File: src/rtl/uart_tx_fifo_pkg.sv
// Shared definitions for the UART transmit byte buffer.
//   UART_DATA_W : width of one UART character
//   tx_state_e  : launch sequencer states
package uart_pkg;

  localparam int unsigned UART_DATA_W = 8;

  typedef enum logic [1:0] {
    IDLE      = 2'd0,
    LAUNCH    = 2'd1,
    WAIT_DONE = 2'd2,
    COOLDOWN  = 2'd3
  } tx_state_e;

endpackage

File: src/rtl/uart_tx_fifo_if.sv
// Bus bundle between the CPU/transmitter side and uart_tx_fifo.
//   slave  : the buffer (consumes in_*, drives out_*)
//   master : the environment (drives in_*, observes out_*)
interface uart_tx_fifo_if #(
  parameter int unsigned DEPTH = 16
);
  import uart_pkg::*;

  localparam int unsigned CNT_W = $clog2(DEPTH) + 1;

  logic                   in_wr_en;
  logic [UART_DATA_W-1:0] in_wr_data;
  logic                   out_full;
  logic                   out_empty;
  logic [CNT_W-1:0]       out_count;
  logic                   out_send_data_en;
  logic [UART_DATA_W-1:0] out_data;
  logic                   in_tx_active;
  logic                   in_tx_done;
  logic                   in_clr_overflow;
  logic                   out_overflow;

  modport slave (
    input  in_wr_en, in_wr_data, in_tx_active, in_tx_done, in_clr_overflow,
    output out_full, out_empty, out_count, out_send_data_en, out_data, out_overflow
  );

  modport master (
    output in_wr_en, in_wr_data, in_tx_active, in_tx_done, in_clr_overflow,
    input  out_full, out_empty, out_count, out_send_data_en, out_data, out_overflow
  );

endinterface

File: src/rtl/uart_byte_fifo.sv
// Byte FIFO storage: array, read/write pointers, occupancy count, full/empty.
//   clk, rst  : clock, async active-high reset
//   wr_en     : push request; accepted when not full or when popping this cycle
//   wr_data   : byte to push
//   pop       : remove head (caller guarantees not empty)
//   rd_data   : current head byte (combinational view of storage)
//   count     : entries held (registered)
//   full      : count == DEPTH (registered)
//   empty     : count == 0 (registered)
module uart_byte_fifo
  import uart_pkg::*;
#(
  parameter  int unsigned DEPTH = 16,
  localparam int unsigned PTR_W = $clog2(DEPTH),
  localparam int unsigned CNT_W = PTR_W + 1
) (
  input  logic                   clk,
  input  logic                   rst,
  input  logic                   wr_en,
  input  logic [UART_DATA_W-1:0] wr_data,
  input  logic                   pop,
  output logic [UART_DATA_W-1:0] rd_data,
  output logic [CNT_W-1:0]       count,
  output logic                   full,
  output logic                   empty
);

  logic [UART_DATA_W-1:0] mem_q [DEPTH];
  logic [UART_DATA_W-1:0] mem_d [DEPTH];
  logic [PTR_W-1:0]       wr_ptr_q, wr_ptr_d;
  logic [PTR_W-1:0]       rd_ptr_q, rd_ptr_d;
  logic [CNT_W-1:0]       count_q, count_d;
  logic                   full_q, full_d;
  logic                   empty_q, empty_d;
  logic                   push_c;

  // A pop on the same edge frees the slot, so a full FIFO still accepts.
  assign push_c  = wr_en && (!full_q || pop);
  assign rd_data = mem_q[rd_ptr_q];

  // Next-state: pointers wrap naturally because DEPTH is a power of two.
  always_comb begin
    mem_d    = mem_q;
    wr_ptr_d = wr_ptr_q;
    rd_ptr_d = rd_ptr_q;
    count_d  = count_q;
    if (push_c) begin
      mem_d[wr_ptr_q] = wr_data;
      wr_ptr_d        = wr_ptr_q + PTR_W'(1);
    end
    if (pop) begin
      rd_ptr_d = rd_ptr_q + PTR_W'(1);
    end
    if (push_c && !pop) begin
      count_d = count_q + CNT_W'(1);
    end else if (pop && !push_c) begin
      count_d = count_q - CNT_W'(1);
    end
    full_d  = (count_d == CNT_W'(DEPTH));
    empty_d = (count_d == CNT_W'(0));
  end

  always_ff @(posedge clk or posedge rst) begin
    if (rst) begin
      for (int i = 0; i < int'(DEPTH); i++) begin
        mem_q[i] <= '0;
      end
      wr_ptr_q <= '0;
      rd_ptr_q <= '0;
      count_q  <= '0;
      full_q   <= 1'b0;
      empty_q  <= 1'b1;
    end else begin
      mem_q    <= mem_d;
      wr_ptr_q <= wr_ptr_d;
      rd_ptr_q <= rd_ptr_d;
      count_q  <= count_d;
      full_q   <= full_d;
      empty_q  <= empty_d;
    end
  end

  assign count = count_q;
  assign full  = full_q;
  assign empty = empty_q;

endmodule

File: src/rtl/uart_tx_fifo.sv
// UART transmit buffer: queues CPU bytes and launches them one at a time
// into the transmitter over its send-enable / active / done handshake.
//   clk, rst : clock, async active-high reset
//   bus      : uart_tx_fifo_if.slave (write port, status, launch port,
//              transmitter status, overflow flag and clear)
// Optional feature macro UART_TX_FIFO_OVERFLOW_FLAG_EN: when defined,
// out_overflow is a sticky dropped-write flag cleared by in_clr_overflow;
// otherwise out_overflow is 0 and in_clr_overflow is ignored.
module uart_tx_fifo
  import uart_pkg::*;
#(
  parameter int unsigned DEPTH = 16
) (
  input  logic           clk,
  input  logic           rst,
  uart_tx_fifo_if.slave  bus
);

  tx_state_e              state_q, state_d;
  logic [UART_DATA_W-1:0] data_q, data_d;
  logic                   send_q, send_d;
  logic                   pop_c;
  logic [UART_DATA_W-1:0] head_c;

  uart_byte_fifo #(.DEPTH(DEPTH)) u_fifo (
    .clk     (clk),
    .rst     (rst),
    .wr_en   (bus.in_wr_en),
    .wr_data (bus.in_wr_data),
    .pop     (pop_c),
    .rd_data (head_c),
    .count   (bus.out_count),
    .full    (bus.out_full),
    .empty   (bus.out_empty)
  );

  // Launch sequencer: a new byte goes out only once the transmitter has
  // shown active, then done, then dropped both, so its tail can't re-trigger.
  always_comb begin
    state_d = state_q;
    data_d  = data_q;
    send_d  = 1'b0;
    pop_c   = 1'b0;
    case (state_q)
      IDLE: begin
        if (!bus.out_empty && !bus.in_tx_active && !bus.in_tx_done) begin
          pop_c   = 1'b1;
          data_d  = head_c;
          send_d  = 1'b1;
          state_d = LAUNCH;
        end
      end
      LAUNCH: begin
        if (bus.in_tx_active) state_d = WAIT_DONE;
      end
      WAIT_DONE: begin
        if (bus.in_tx_done) state_d = COOLDOWN;
      end
      COOLDOWN: begin
        if (!bus.in_tx_active && !bus.in_tx_done) state_d = IDLE;
      end
      default: state_d = IDLE;
    endcase
  end

  always_ff @(posedge clk or posedge rst) begin
    if (rst) begin
      state_q <= IDLE;
      data_q  <= '0;
      send_q  <= 1'b0;
    end else begin
      state_q <= state_d;
      data_q  <= data_d;
      send_q  <= send_d;
    end
  end

  assign bus.out_send_data_en = send_q;
  assign bus.out_data         = data_q;

`ifdef UART_TX_FIFO_OVERFLOW_FLAG_EN
  logic overflow_q, overflow_d;
  logic drop_c;

  // Dropped write: full and nothing leaves this edge. Set beats clear.
  assign drop_c = bus.in_wr_en && bus.out_full && !pop_c;

  always_comb begin
    overflow_d = overflow_q;
    if (bus.in_clr_overflow) overflow_d = 1'b0;
    if (drop_c)              overflow_d = 1'b1;
  end

  always_ff @(posedge clk or posedge rst) begin
    if (rst) overflow_q <= 1'b0;
    else     overflow_q <= overflow_d;
  end

  assign bus.out_overflow = overflow_q;
`else
  logic unused_clr_c;
  assign unused_clr_c     = bus.in_clr_overflow;
  assign bus.out_overflow = 1'b0;
`endif

endmodule
File: src/flat_wrapper.sv
// flat-port wrapper written by rule: the top's interface ports become plain ports
module uart_tx_fifo_flat import uart_pkg::*;
#(
  parameter int unsigned DEPTH = 16
)
  (clk, rst, bus_in_wr_en, bus_in_wr_data, bus_in_tx_active, bus_in_tx_done, bus_in_clr_overflow, bus_out_full, bus_out_empty, bus_out_count, bus_out_send_data_en, bus_out_data, bus_out_overflow);
  uart_tx_fifo_if #(.DEPTH(DEPTH)) bus_i ();
  input  logic clk;
  input  logic rst;
  input wire logic [$bits(bus_i.in_wr_en)-1:0] bus_in_wr_en;
  input wire logic [$bits(bus_i.in_wr_data)-1:0] bus_in_wr_data;
  input wire logic [$bits(bus_i.in_tx_active)-1:0] bus_in_tx_active;
  input wire logic [$bits(bus_i.in_tx_done)-1:0] bus_in_tx_done;
  input wire logic [$bits(bus_i.in_clr_overflow)-1:0] bus_in_clr_overflow;
  output wire logic [$bits(bus_i.out_full)-1:0] bus_out_full;
  output wire logic [$bits(bus_i.out_empty)-1:0] bus_out_empty;
  output wire logic [$bits(bus_i.out_count)-1:0] bus_out_count;
  output wire logic [$bits(bus_i.out_send_data_en)-1:0] bus_out_send_data_en;
  output wire logic [$bits(bus_i.out_data)-1:0] bus_out_data;
  output wire logic [$bits(bus_i.out_overflow)-1:0] bus_out_overflow;
  assign bus_i.in_wr_en = bus_in_wr_en;
  assign bus_i.in_wr_data = bus_in_wr_data;
  assign bus_i.in_tx_active = bus_in_tx_active;
  assign bus_i.in_tx_done = bus_in_tx_done;
  assign bus_i.in_clr_overflow = bus_in_clr_overflow;
  assign bus_out_full = bus_i.out_full;
  assign bus_out_empty = bus_i.out_empty;
  assign bus_out_count = bus_i.out_count;
  assign bus_out_send_data_en = bus_i.out_send_data_en;
  assign bus_out_data = bus_i.out_data;
  assign bus_out_overflow = bus_i.out_overflow;
  uart_tx_fifo #(.DEPTH(DEPTH)) u_core (.clk(clk), .rst(rst), .bus(bus_i));
endmodule
File: config.mk
export PLATFORM = ihp-sg13g2
export DESIGN_NAME = uart_tx_fifo_flat
export DESIGN_NICKNAME = d
export VERILOG_FILES = /design/src/rtl/uart_tx_fifo_pkg.sv /design/src/rtl/uart_tx_fifo_if.sv /design/src/rtl/uart_byte_fifo.sv /design/src/rtl/uart_tx_fifo.sv /design/src/flat_wrapper.sv
export SDC_FILE = /design/constraint.sdc
export NUM_CORES = 1
export LEC_CHECK = 0
export BUFFER_PORTS_ARGS = -buffer_cell sg13g2_buf_1
export CAP_MARGIN = 0
export CORE_AREA = 18 18 161 164
export DETAILED_ROUTE_END_ITERATION = 8
export DIE_AREA = 0 0 179 182
export PLACE_DENSITY = 0.86
export SETUP_SLACK_MARGIN = 0.02
export SLEW_MARGIN = 15
export SYNTH_ARGS = -nofsm -noshare
export SYNTH_HDL_FRONTEND = slang
export SYNTH_SLANG_ARGS = --single-unit
File: constraint.sdc
create_clock -name clk -period 5.8 [get_ports clk]
set_input_delay 1.16 -clock clk [delete_from_list [all_inputs] [get_ports clk]]
set_output_delay 1.16 -clock clk [all_outputs]
set_load 0.1 [all_outputs]
==> flow_metrics.py, run 1 <==
metrics = {
    "sta": {
        "rsz0062_at_grt": "false",
        "finalHoldViolCount": 0,
        "drv_fanout": 1,
        "skew_ns": 0.00646,
        "maxSlewViolCount": 0,
        "setup_viol": 0,
        "period_minus_slack_ns": 2.58,
        "setup_slack_ns": 3.22,
        "holdWs_ns": 0.301,
        "tightest_slew_ns": 0.884,
        "min_period_over_period_pct": 44.5,
        "final.setup.tns_ns": 0,
        "max_slew_margin_pct": 64.8,
        "max_freq_mhz": 387,
    },
    "yosys": {
        "synth.area.top_cells": "dfrbpq_1 (58%), mux2_1 (19%), mux4_1 (9.4%)",
        "ys.warnings.count": 1,
        "synth.avg_cell_area_sq_um": 26.0,
        "ys_seq_area_share_pct": 58.2,
        "ys_ff_latch": 154,
        "synth_ff_type": "dfrbpq_1",
        "syn_area_sq_mm": 0.0130,
        "synth_nets": 513,
        "yosysUniqueCellTypes": 31,
        "synth_area_leader_cell": "dfrbpq_1",
        "syn_inst": 499,
        "yosysTopAreaCellShare_pct": 58.2,
    },
    "drt": {
        "vias": 4292,
        "dr.pass1.iters": 4,
        "wl_microns": 21300,
        "drc": 0,
        "drt_iter0_drc": 278,
        "detail_route.wl_per_cell_microns": 36.4,
        "postRouteAntennaNets": 0,
        "vias_per_cell": 7.32,
    },
    "grt": {
        "grt_pass1_wl_microns": 33600,
        "gr-total-overflow": 0,
        "grt_max_degree": 17,
        "antenna_found_initial": 0,
        "grt_pass1_vias": 4635,
        "grt_usage_pct": 9.04,
    },
    "placement": {
        "post-place-ws_ns": 2.83,
        "post_dp_cell_area_sq_mm": 0.0131,
        "gp_congestion": 0.477,
        "dp_hpwl_microns": 14500,
        "io_buffers": 28,
    },
    "finish": {
        "final_area_sq_mm": 0.0146,
        "drive_above_1_share_pct": 10.1,
        "syn_to_final_growth_pct": 12.9,
        "finalNetCount": 596,
        "diodes": 0,
    },
    "worst_setup_path": {
        "r2r_start": "u_core.u_fifo.rd_ptr_q[1]$_DFFE_PP0P_",
        "ff2ff_setup_slack_ns": 3.74,
        "worstSetupPathType": "input pin to flop",
        "cp.required_ns": 6.04,
        "cp-endpoint": "u_core.u_fifo.mem_q[15]$_DFFE_PP0P_",
        "worstPathArrival_ns": 2.82,
        "cp-startpoint": "bus_in_tx_active",
        "rr_worst_depth": 7,
        "crit_path_end_kind": "flop",
        "critPathMaxFanout": 8,
        "rr_endpoint": "u_core.bus.out_data[7]$_DFFE_PP0P_",
        "crit_path_start_kind": "input pin",
    },
    "floorplan": {
        "die_area_sq_mm": 0.0326,
        "taps": 0,
        "core.rowCount": 38,
        "die_h_microns": 182,
        "start_util_pct": 63.3,
        "die_w_microns": 179,
        "coreArea_sq_mm": 0.0205,
        "ios": 31,
    },
    "cts": {
        "cts_buffer_depth": 3,
        "cts_setup_buffers": 0,
        "cts.sink_count": 154,
        "cts_root_buf": "buf_8",
        "cts_inserted_buffers": 49,
        "clkTransAtPathRegs_ns": 0.02,
        "h-tree-depth": 5,
        "clkLatencyLatePin_ns": 0.36,
        "ctsResizeCount": 0,
        "hold_buffers": 0,
        "cts_tree": "done",
    },
    "outcome": {
        "status": "finished with violations",
        "violations": "max-fanout violations",
    },
    "min_path": {
        "holdCritPathClass": "flop to flop",
    },
    "power_and_ir_drop": {
        "power_density_mw_per_mm2": 315,
        "vdd_drop_max_v": 0.00204,
        "p_leak_nw": 503,
    },
    "run": {
        "max_cap_violations": 0,
    },
}
[worst min-delay path by stage]
stage	endpoint	cells after the start	slack (ns)	from
final	u_core.bus.out_data[0]$_DFFE_PP0P_	2	0.30	u_core.bus.out_data[0]$_DFFE_PP0P_
after global routing	u_core.u_fifo.mem_q[107]$_DFFE_PP0P_	1	0.32	u_core.u_fifo.mem_q[107]$_DFFE_PP0P_
after CTS	u_core.bus.out_data[0]$_DFFE_PP0P_	2	0.30	u_core.bus.out_data[0]$_DFFE_PP0P_
after detailed placement	u_core.bus.out_data[0]$_DFFE_PP0P_	2	0.30	u_core.bus.out_data[0]$_DFFE_PP0P_
after global placement	u_core.bus.out_data[3]$_DFFE_PP0P_	2	0.30	u_core.bus.out_data[3]$_DFFE_PP0P_
after floorplan	u_core.u_fifo.wr_ptr_q[1]$_DFFE_PP0P_	1	0.29	u_core.u_fifo.wr_ptr_q[1]$_DFFE_PP0P_
[sequential cells by signal, indices dropped and copies added, names as in the netlist]
name,count
u_core.bus.out_data,8
u_core.bus.out_send_data_en,1
u_core.state_q,2
u_core.u_fifo.count,5
u_core.u_fifo.empty,1
u_core.u_fifo.full,1
u_core.u_fifo.mem_q,128
u_core.u_fifo.rd_ptr_q,4
u_core.u_fifo.wr_ptr_q,4
[placed cells by master (no fill, tap or decap)]
cell / instances
dfrbpq_1: 154
mux2_1: 137
buf_1: 83
buf_8: 33
mux4_1: 32
nand2_1: 25
nand3_1: 20
buf_16: 16
xnor2_1: 14
inv_1: 13
a22oi_1: 13
nor2_1: 7
nor2b_1: 4
a21oi_2: 4
nand4_1: 4
and2_1: 4
or2_1: 3
nand2b_1: 3
nor3_2: 3
a221oi_1: 2
a21oi_1: 2
or4_1: 2
nand2b_2: 1
or3_1: 1
inv_2: 1
and4_1: 1
nor4_1: 1
nor4_2: 1
a21o_1: 1
tielo: 1
[per-layer routing]
layer	share of wire, %	global-route usage (%)	routed length (microns)	up-vias
Metal4	2.1	0.0812	454	0
Metal3	44	14.2	9440	76
Metal5	0	0	0	-
Metal2	54	22.7	11400	2086
Metal1	-	-	-	2130
[worst max-delay path, stage by stage]
cell     delay [ns]
buf_1          0.08
or2_1          0.14
or3_1          0.25
a21oi_2        0.16
nand4_1        0.75
mux2_1         0.28
[report_power, final]
part           internal [mW]  switching, mW  total [mW]
Combinational          0.607          0.505        1.11
Clock                  0.819          0.359        1.18
Sequential              2.12          0.206        2.32
[Yosys cell counts, drive strengths merged (6+ instances only)]
library cell / instances
mux2: 137
buf: 51
nor2: 7
a22oi: 13
nand2: 25
nand3: 20
mux4: 32
a21oi: 6
xnor2: 14
inv: 8
dfrbpq: 154
[metrics by stage]
| step | instances | total power [mW] | utilization [%] |
|---|---|---|---|
| after floorplan | 499 | 3.22 | - |
| after global placement | 531 | 3.37 | 64.0 |
| after detailed placement | 531 | 3.43 | 64.0 |
| after CTS | 586 | 4.61 | 71.5 |
| after global routing | 586 | 4.77 | 71.5 |
| final | 586 | 4.61 | 71.5 |
[area by class of cell]
cell class | instances | area (sq um)
multi-input cells | 285 | 4900
fillers | 737 | 5840
tie cells | 1 | 7.26
inverters | 8 | 45.4
flip-flops and latches | 154 | 7540
clock buffers | 49 | 1500
clock inverters | 6 | 32.7
repair buffers | 83 | 602
[cells by family (layout without fill, tap and decap cells)]
group           after synthesis  count (layout)  share of synthesized area [%]
xor+xnor                     14              14                           1.57
other cells                   1               1                         0.0560
compound gates               22              22                           2.00
buf+inv                      59             146                           3.91
simple gates                 80              80                           5.68
mux                         169             169                           28.6
flops                       154             154                           58.2
No activity file was read; power rests on OpenSTA's default activity.
==> run 2, diff against run 1 <==
ABC_AREA = 1   (was not set)
CORE_AREA = 18 18 168 171   (was 18 18 161 164)
DIE_AREA = 0 0 186 189   (was 0 0 179 182)
PLACE_DENSITY = 0.81   (was 0.86)
clock period = 2.4 ns   (was 5.8 ns; I/O delays follow)
==> run 2 against run 1 <==
The run still ends with max-fanout violations unresolved. Largest cell class unchanged. Non-clock buffer count increased by 51. Combinational power grew to 2.6 times the previous value. Critical path type is now flop to flop. Register-to-register slack worse by 3.2 ns. First-iteration DRC count rose by 71%. Via count increased by 45%. Clock skew is 0.0093 ns higher. Die area rose by 7.9%. Design area increased by 4.4%. Flip-flop and latch count unchanged. Highest routed layer unchanged. Cell count rose by 65%.
==> flow_metrics.py, run 2 <==
metrics = {
    "outcome": {
        "status": "finished with violations",
        "violations": "max-fanout violations",
    },
    "cts": {
        "clkLatencyLatePin_ns": 0.38,
        "cts_setup_buffers": 0,
        "cts.sink_count": 154,
        "hold_buffers": 0,
        "cts_buffer_depth": 3,
        "clkTransAtPathRegs_ns": 0.03,
        "ctsResizeCount": 0,
        "h-tree-depth": 5,
        "cts_root_buf": "buf_8",
        "cts_inserted_buffers": 49,
        "cts_tree": "done",
    },
    "finish": {
        "final_common_cell": "nand2_1",
        "syn_to_final_growth_pct": 13.9,
        "largest_register_ffs": 128,
        "multi_input_area_sq_mm": 0.00496,
        "finalNetCount": 974,
        "final_cell_mix": "nand2_1 (186), dfrbpq_1 (154), o21ai_1 (136)",
        "drive_above_1_share_pct": 7.05,
        "diodes": 0,
        "fillers": 1096,
        "regArea_sq_mm": 0.00754,
        "top_register": "u_core.u_fifo.mem_q",
    },
    "power_and_ir_drop": {
        "seqPwrFrac_pct": 48.6,
        "combPwrFrac_pct": 25.6,
        "swShare_pct": 28.8,
        "p_leak_nw": 557,
        "power_mw": 11.1,
        "p_switching_mw": 3.20,
        "vdd_drop_max_v": 0.0182,
        "internal-power_mw": 7.90,
        "clkPwrFrac_pct": 25.8,
        "power_density_mw_per_mm2": 726,
    },
    "min_path": {
        "holdCritPathClass": "flop to flop",
        "hp-start": "u_core.u_fifo.mem_q[63]$_DFFE_PP0P_",
        "holdPathEnd": "u_core.u_fifo.mem_q[63]$_DFFE_PP0P_",
        "worstHoldPathCells": 2,
    },
    "placement": {
        "dp_hpwl_microns": 18500,
        "post-place-ws_ns": 0.301,
        "gp_congestion": 0.471,
        "io_buffers": 28,
    },
    "drt": {
        "vias_per_cell": 6.47,
        "detail_route.wl_per_cell_microns": 26.7,
        "drt_iter0_drc": 476,
        "postRouteAntennaNets": 0,
        "wl_microns": 25700,
        "vias": 6233,
        "dr.pass1.iters": 5,
        "drc": 0,
    },
    "sta": {
        "maxSlewViolCount": 0,
        "period_minus_slack_ns": 1.83,
        "finalHoldViolCount": 0,
        "skew_ns": 0.0158,
        "max_slew_margin_pct": 82.5,
        "setup_viol": 0,
        "final.setup.tns_ns": 0,
        "setup_slack_ns": 0.565,
        "drv_fanout": 1,
        "tightest_slew_ns": 0.438,
        "rsz0062_at_grt": "false",
        "max_freq_mhz": 545,
        "min_period_over_period_pct": 76.4,
    },
    "yosys": {
        "ys.warnings.count": 1,
        "yosysTopAreaCellShare_pct": 56.2,
        "synth_area_leader_cell": "dfrbpq_1",
        "ys_ff_latch": 154,
        "syn_inst": 836,
        "synth.avg_cell_area_sq_um": 16.1,
        "syn_area_sq_mm": 0.0134,
        "ys_seq_area_share_pct": 56.2,
        "synth_nets": 850,
        "synth.area.top_cells": "dfrbpq_1 (56%), nand2_1 (10%), o21ai_1 (9.2%)",
        "synth_ff_type": "dfrbpq_1",
        "yosysUniqueCellTypes": 25,
        "synth_most_common_cell": "nand2_1",
        "synth_common_cells": "nand2_1 (186), dfrbpq_1 (154), o21ai_1 (136)",
    },
    "grt": {
        "grt_pass1_vias": 6097,
        "grt_max_degree": 17,
        "grt_usage_pct": 10.1,
        "grt_pass1_wl_microns": 40700,
        "gr-total-overflow": 0,
        "antenna_found_initial": 0,
    },
    "floorplan": {
        "core.rowCount": 40,
        "die_h_microns": 189,
        "die_area_sq_mm": 0.0352,
        "coreArea_sq_mm": 0.0226,
        "ios": 31,
        "die_w_microns": 186,
        "start_util_pct": 59.3,
        "taps": 0,
    },
    "worst_setup_path": {
        "crit_path_end_kind": "flop",
        "r2r_start": "u_core.state_q[1]$_DFFE_PP0P_",
        "worstPathArrival_ns": 2.06,
        "ff2ff_setup_slack_ns": 0.57,
        "worstSetupPathType": "flop to flop",
        "rr_endpoint": "u_core.u_fifo.mem_q[74]$_DFFE_PP0P_",
        "critPathMaxFanout": 8,
        "cp.required_ns": 2.62,
        "rr_worst_depth": 9,
        "crit_path_start_kind": "flop",
    },
    "run": {
        "max_cap_violations": 0,
    },
}
==> run 2: cell types whose count changed after synthesis, sizes merged, moves of 4 or more <==
cell / delta
buf: +10
mux2: -136
nand3: +75
mux4: -32
inv: +38
nor2: +9
xnor2: -7
and2: +4
nand2b: +54
nand2: +169
o21ai: +136
a21oi: +28
==> run 2: cell type report <==
cell class | count | share of cell area [%]
inverter | 46 | 1.69
clock buffer | 49 | 9.84
sequential | 154 | 49.3
tie | 1 | 0.0475
clock inverter | 6 | 0.214
timing repair buffer | 134 | 6.46
multi-input combinational | 574 | 32.4
==> run 2: how the worst max path moves through the flow <==
stage	from	endpoint	slack [ns]	cells past startpoint
floorplan	rst	u_core.bus.out_data[0]$_DFFE_PP0P_	0.37	1
finish	u_core.state_q[1]$_DFFE_PP0P_	u_core.u_fifo.mem_q[74]$_DFFE_PP0P_	0.57	9
CTS	u_core.state_q[1]$_DFFE_PP0P_	u_core.u_fifo.mem_q[74]$_DFFE_PP0P_	0.61	9
global route	u_core.state_q[1]$_DFFE_PP0P_	u_core.u_fifo.mem_q[96]$_DFFE_PP0P_	0.46	9
global placement	bus_in_tx_done	u_core.u_fifo.mem_q[81]$_DFFE_PP0P_	0.35	10
detailed placement	bus_in_tx_done	u_core.u_fifo.mem_q[114]$_DFFE_PP0P_	0.30	10
==> run 2: per-stage QoR <==
stage | area (sq um) | utilization [%] | cells | hold slack [ns]
detailed placement | 13800 | 60.7 | 909 | 0.278
global placement | 13800 | 60.7 | 909 | 0.275
floorplan | 13400 | - | 836 | 0.265
CTS | 15300 | 67.5 | 964 | 0.287
global route | 15300 | 67.5 | 964 | 0.297
finish | 15300 | 67.5 | 964 | 0.283
==> run 2: critical path, cell delays in order, from the launching register on <==
cell and delay, ns:
dfrbpq_1 0.22, nor2_2 0.08, nand3_1 0.16, inv_4 0.07
o21ai_1 0.16, inv_1 0.12, buf_1 0.19, nand3_1 0.31
buf_1 0.23, o21ai_1 0.13
==> run 2: routing by layer <==
layer	GRT usage, %	vias to the layer above	wire (microns)
Metal5	0	-	0
Metal4	0.572	0	1450
Metal3	15.4	231	11000
Metal2	25.3	2865	13300
Metal1	-	3137	-
==> run 2: power by group through the flow <==
stage	clock network (mW)	logic [mW]	registers [mW]
after floorplan	0	1.83	5.65
after global placement	0	2.68	5.39
after detailed placement	0	2.78	5.41
after CTS	2.87	2.81	5.40
after global routing	2.99	3.14	5.48
final	2.86	2.84	5.40
==> run 2: logic make-up (layout without fill, tap and decap cells) <==
logic type / count (synthesis) / count (layout) / share of synthesized area, %
AOI/OAI and AO/OA: 182 / 182 / 12.5
xor gates and xnor gates: 7 / 7 / 0.757
buffers and inverters: 107 / 235 / 6.84
DFF: 154 / 154 / 56.2
muxes: 1 / 1 / 0.135
other: 1 / 1 / 0.0541
and+or+nand+nor: 384 / 384 / 23.5
==> run 3, diff against run 2 <==
clock period = 1.73 ns   (was 2.4 ns; I/O delays follow)
==> run 3 against run 2 <==
The flow still finishes with violations (max-fanout violations). Flip-flop and latch count unchanged. Design area up 1.8%. Routed wire length rose by 2.6%. Non-clock buffer count is 28 higher. Power is 40% higher. Critical path depth up 2. Worst setup slack worse by 0.41 ns. First-iteration DRC count increased by 8.2%. Utilization grew 1.2 points. Clock skew grew 0.013 ns. Largest cell class unchanged.
==> flow_metrics.py, run 3 (synthesis gave the netlist of run 2 again) <==
metrics = {
    "cts": {
        "cts_inserted_buffers": 49,
        "cts_tree": "done",
        "clkTransAtPathRegs_ns": 0.03,
        "cts.sink_count": 154,
        "clkLatencyLatePin_ns": 0.38,
        "h-tree-depth": 5,
        "cts_buffer_depth": 3,
        "cts_root_buf": "buf_8",
    },
    "sta": {
        "setup_slack_ns": 0.153,
        "maxSlewViolCount": 0,
        "min_period_over_period_pct": 91.2,
        "drv_fanout": 1,
        "max_slew_margin_pct": 82.5,
        "skew_ns": 0.0290,
        "rsz0062_at_grt": "true",
        "finalHoldViolCount": 0,
        "tightest_slew_ns": 0.439,
        "max_freq_mhz": 634,
        "final.setup.tns_ns": 0,
        "period_minus_slack_ns": 1.58,
        "setup_viol": 0,
    },
    "drt": {
        "wl_microns": 26400,
        "wl_metal3_microns": 11400,
        "highest_layer": "Metal5",
        "drc": 0,
        "vias": 6339,
        "detail_route.wl_per_cell_microns": 26.6,
        "drt_iter0_drc": 515,
        "postRouteAntennaNets": 0,
        "vias_per_cell": 6.39,
        "dr.pass1.iters": 5,
        "wl_metal2_microns": 13300,
        "wl_metal4_microns": 1660,
    },
    "worst_setup_path": {
        "slowest_delay_ns": 0.22,
        "critPathMaxFanout": 8,
        "critPathSlowestCell": "dfrbpq_1",
        "cp.required_ns": 1.96,
        "path_cells": "nor2_2 -> nand3_1 -> buf_4 -> inv_4 -> o21ai_1 -> buf_1 -> nor3_2 -> buf_8 -> nand2_2 -> buf_1 -> o21ai_1",
        "critical-path-top-delay-family": "buffers and inverters",
        "crit_path_start_kind": "flop",
        "worstSetupPathType": "flop to flop",
        "worst-path-stages": 11,
        "rr_worst_depth": 11,
        "critPathBufInv": 5,
        "worstPathArrival_ns": 1.80,
        "crit_path_end_kind": "flop",
    },
    "grt": {
        "gr-total-overflow": 0,
        "grt_pass1_wl_microns": 41500,
        "grt_pass1_vias": 6212,
        "antenna_found_initial": 0,
        "grt_max_degree": 17,
        "grt_usage_pct": 10.2,
    },
    "finish": {
        "final_area_sq_mm": 0.0156,
        "top_register": "u_core.u_fifo.mem_q",
        "largest_register_ffs": 128,
        "finalNetCount": 1002,
        "drive_above_1_share_pct": 8.37,
        "final_cell_mix": "nand2_1 (186), dfrbpq_1 (154), buf_1 (143)",
        "syn_to_final_growth_pct": 15.9,
        "diodes": 0,
        "fillers": 1029,
        "final_common_cell": "nand2_1",
    },
    "power_and_ir_drop": {
        "vdd_drop_max_v": 0.0240,
        "power_density_mw_per_mm2": 998,
        "p_leak_nw": 558,
    },
    "floorplan": {
        "coreArea_sq_mm": 0.0226,
        "die_w_microns": 186,
        "ios": 31,
        "start_util_pct": 59.3,
        "core.rowCount": 40,
        "die_area_sq_mm": 0.0352,
        "die_h_microns": 189,
        "taps": 0,
    },
    "placement": {
        "io_buffers": 28,
        "dp_hpwl_microns": 18700,
        "gp_congestion": 0.470,
        "post-place-ws_ns": -0.0342,
        "post_dp_cell_area_sq_mm": 0.0140,
    },
    "outcome": {
        "status": "finished with violations",
        "violations": "max-fanout violations",
    },
    "min_path": {
        "holdCritPathClass": "input pin to async pin",
    },
    "run": {
        "max_cap_violations": 0,
    },
}
run 3: cell types whose count changed in the layout (fill, tap and decap cells not counted), sizes merged:
cell	previous run	this run
buf	183	211
run 3: final timing paths:
path                                                     start                              endpoint  slack, ns
max in group asynchronous                                  rst    u_core.u_fifo.mem_q[2]$_DFFE_PP0P_       0.91
max reg2reg                      u_core.state_q[1]$_DFFE_PP0P_   u_core.u_fifo.mem_q[43]$_DFFE_PP0P_       0.15
max                              u_core.state_q[1]$_DFFE_PP0P_   u_core.u_fifo.mem_q[43]$_DFFE_PP0P_       0.15
min reg2reg                u_core.u_fifo.mem_q[55]$_DFFE_PP0P_   u_core.u_fifo.mem_q[55]$_DFFE_PP0P_       0.28
min                                                        rst  u_core.u_fifo.mem_q[106]$_DFFE_PP0P_       0.23
min in group clk                             bus_in_wr_data[2]   u_core.u_fifo.mem_q[82]$_DFFE_PP0P_       0.23
run 3: cell type report:
type	count	area [sq um]	area share, %
Tie cell	1	7.26	0.0466
Inverter	46	263	1.69
Clock inverter	6	32.7	0.210
Clock buffer	49	1500	9.67
Multi-Input combinational cell	574	4960	31.9
Sequential cell	154	7540	48.5
Timing Repair Buffer	162	1250	8.03
run 3: report_power, final:
part	internal, mW	switching [mW]	total (mW)
Clock	2.75	1.19	3.94
Combinational	1.36	2.70	4.07
Sequential	6.92	0.599	7.52
Total	11.0	4.49	15.5
run 3: metal layers:
layer / vias to the layer above / track usage [%]
Metal5: - / 0
Metal4: 8 / 0.510
Metal3: 261 / 15.9
Metal2: 2871 / 25.3
Metal1: 3199 / -
run 3: worst reg2reg max path, stage delays in order, from the launching register on:
cell      delay, ns
dfrbpq_1       0.22
nor2_2         0.08
nand3_1        0.09
buf_4          0.10
inv_4          0.03
o21ai_1        0.15
buf_1          0.13
nor3_2         0.13
buf_8          0.12
nand2_2        0.08
buf_1          0.17
o21ai_1        0.13
run 3: through the flow:
step	cells	hold slack (ns)	power, mW	util (%)
floorplan	836	0.265	10.4	-
global placement	934	0.275	11.3	61.6
detailed placement	934	0.279	11.4	61.6
CTS	989	0.228	15.4	68.4
global route	992	0.165	16.2	68.7
finish	992	0.227	15.5	68.7
run 3: what timing repair did:
item | CTS | global route
hold buffers | 0 | 0
endpoints found under the setup margin | 0 | 23
setup buffers | 0 | 3
resized for setup | 0 | 1
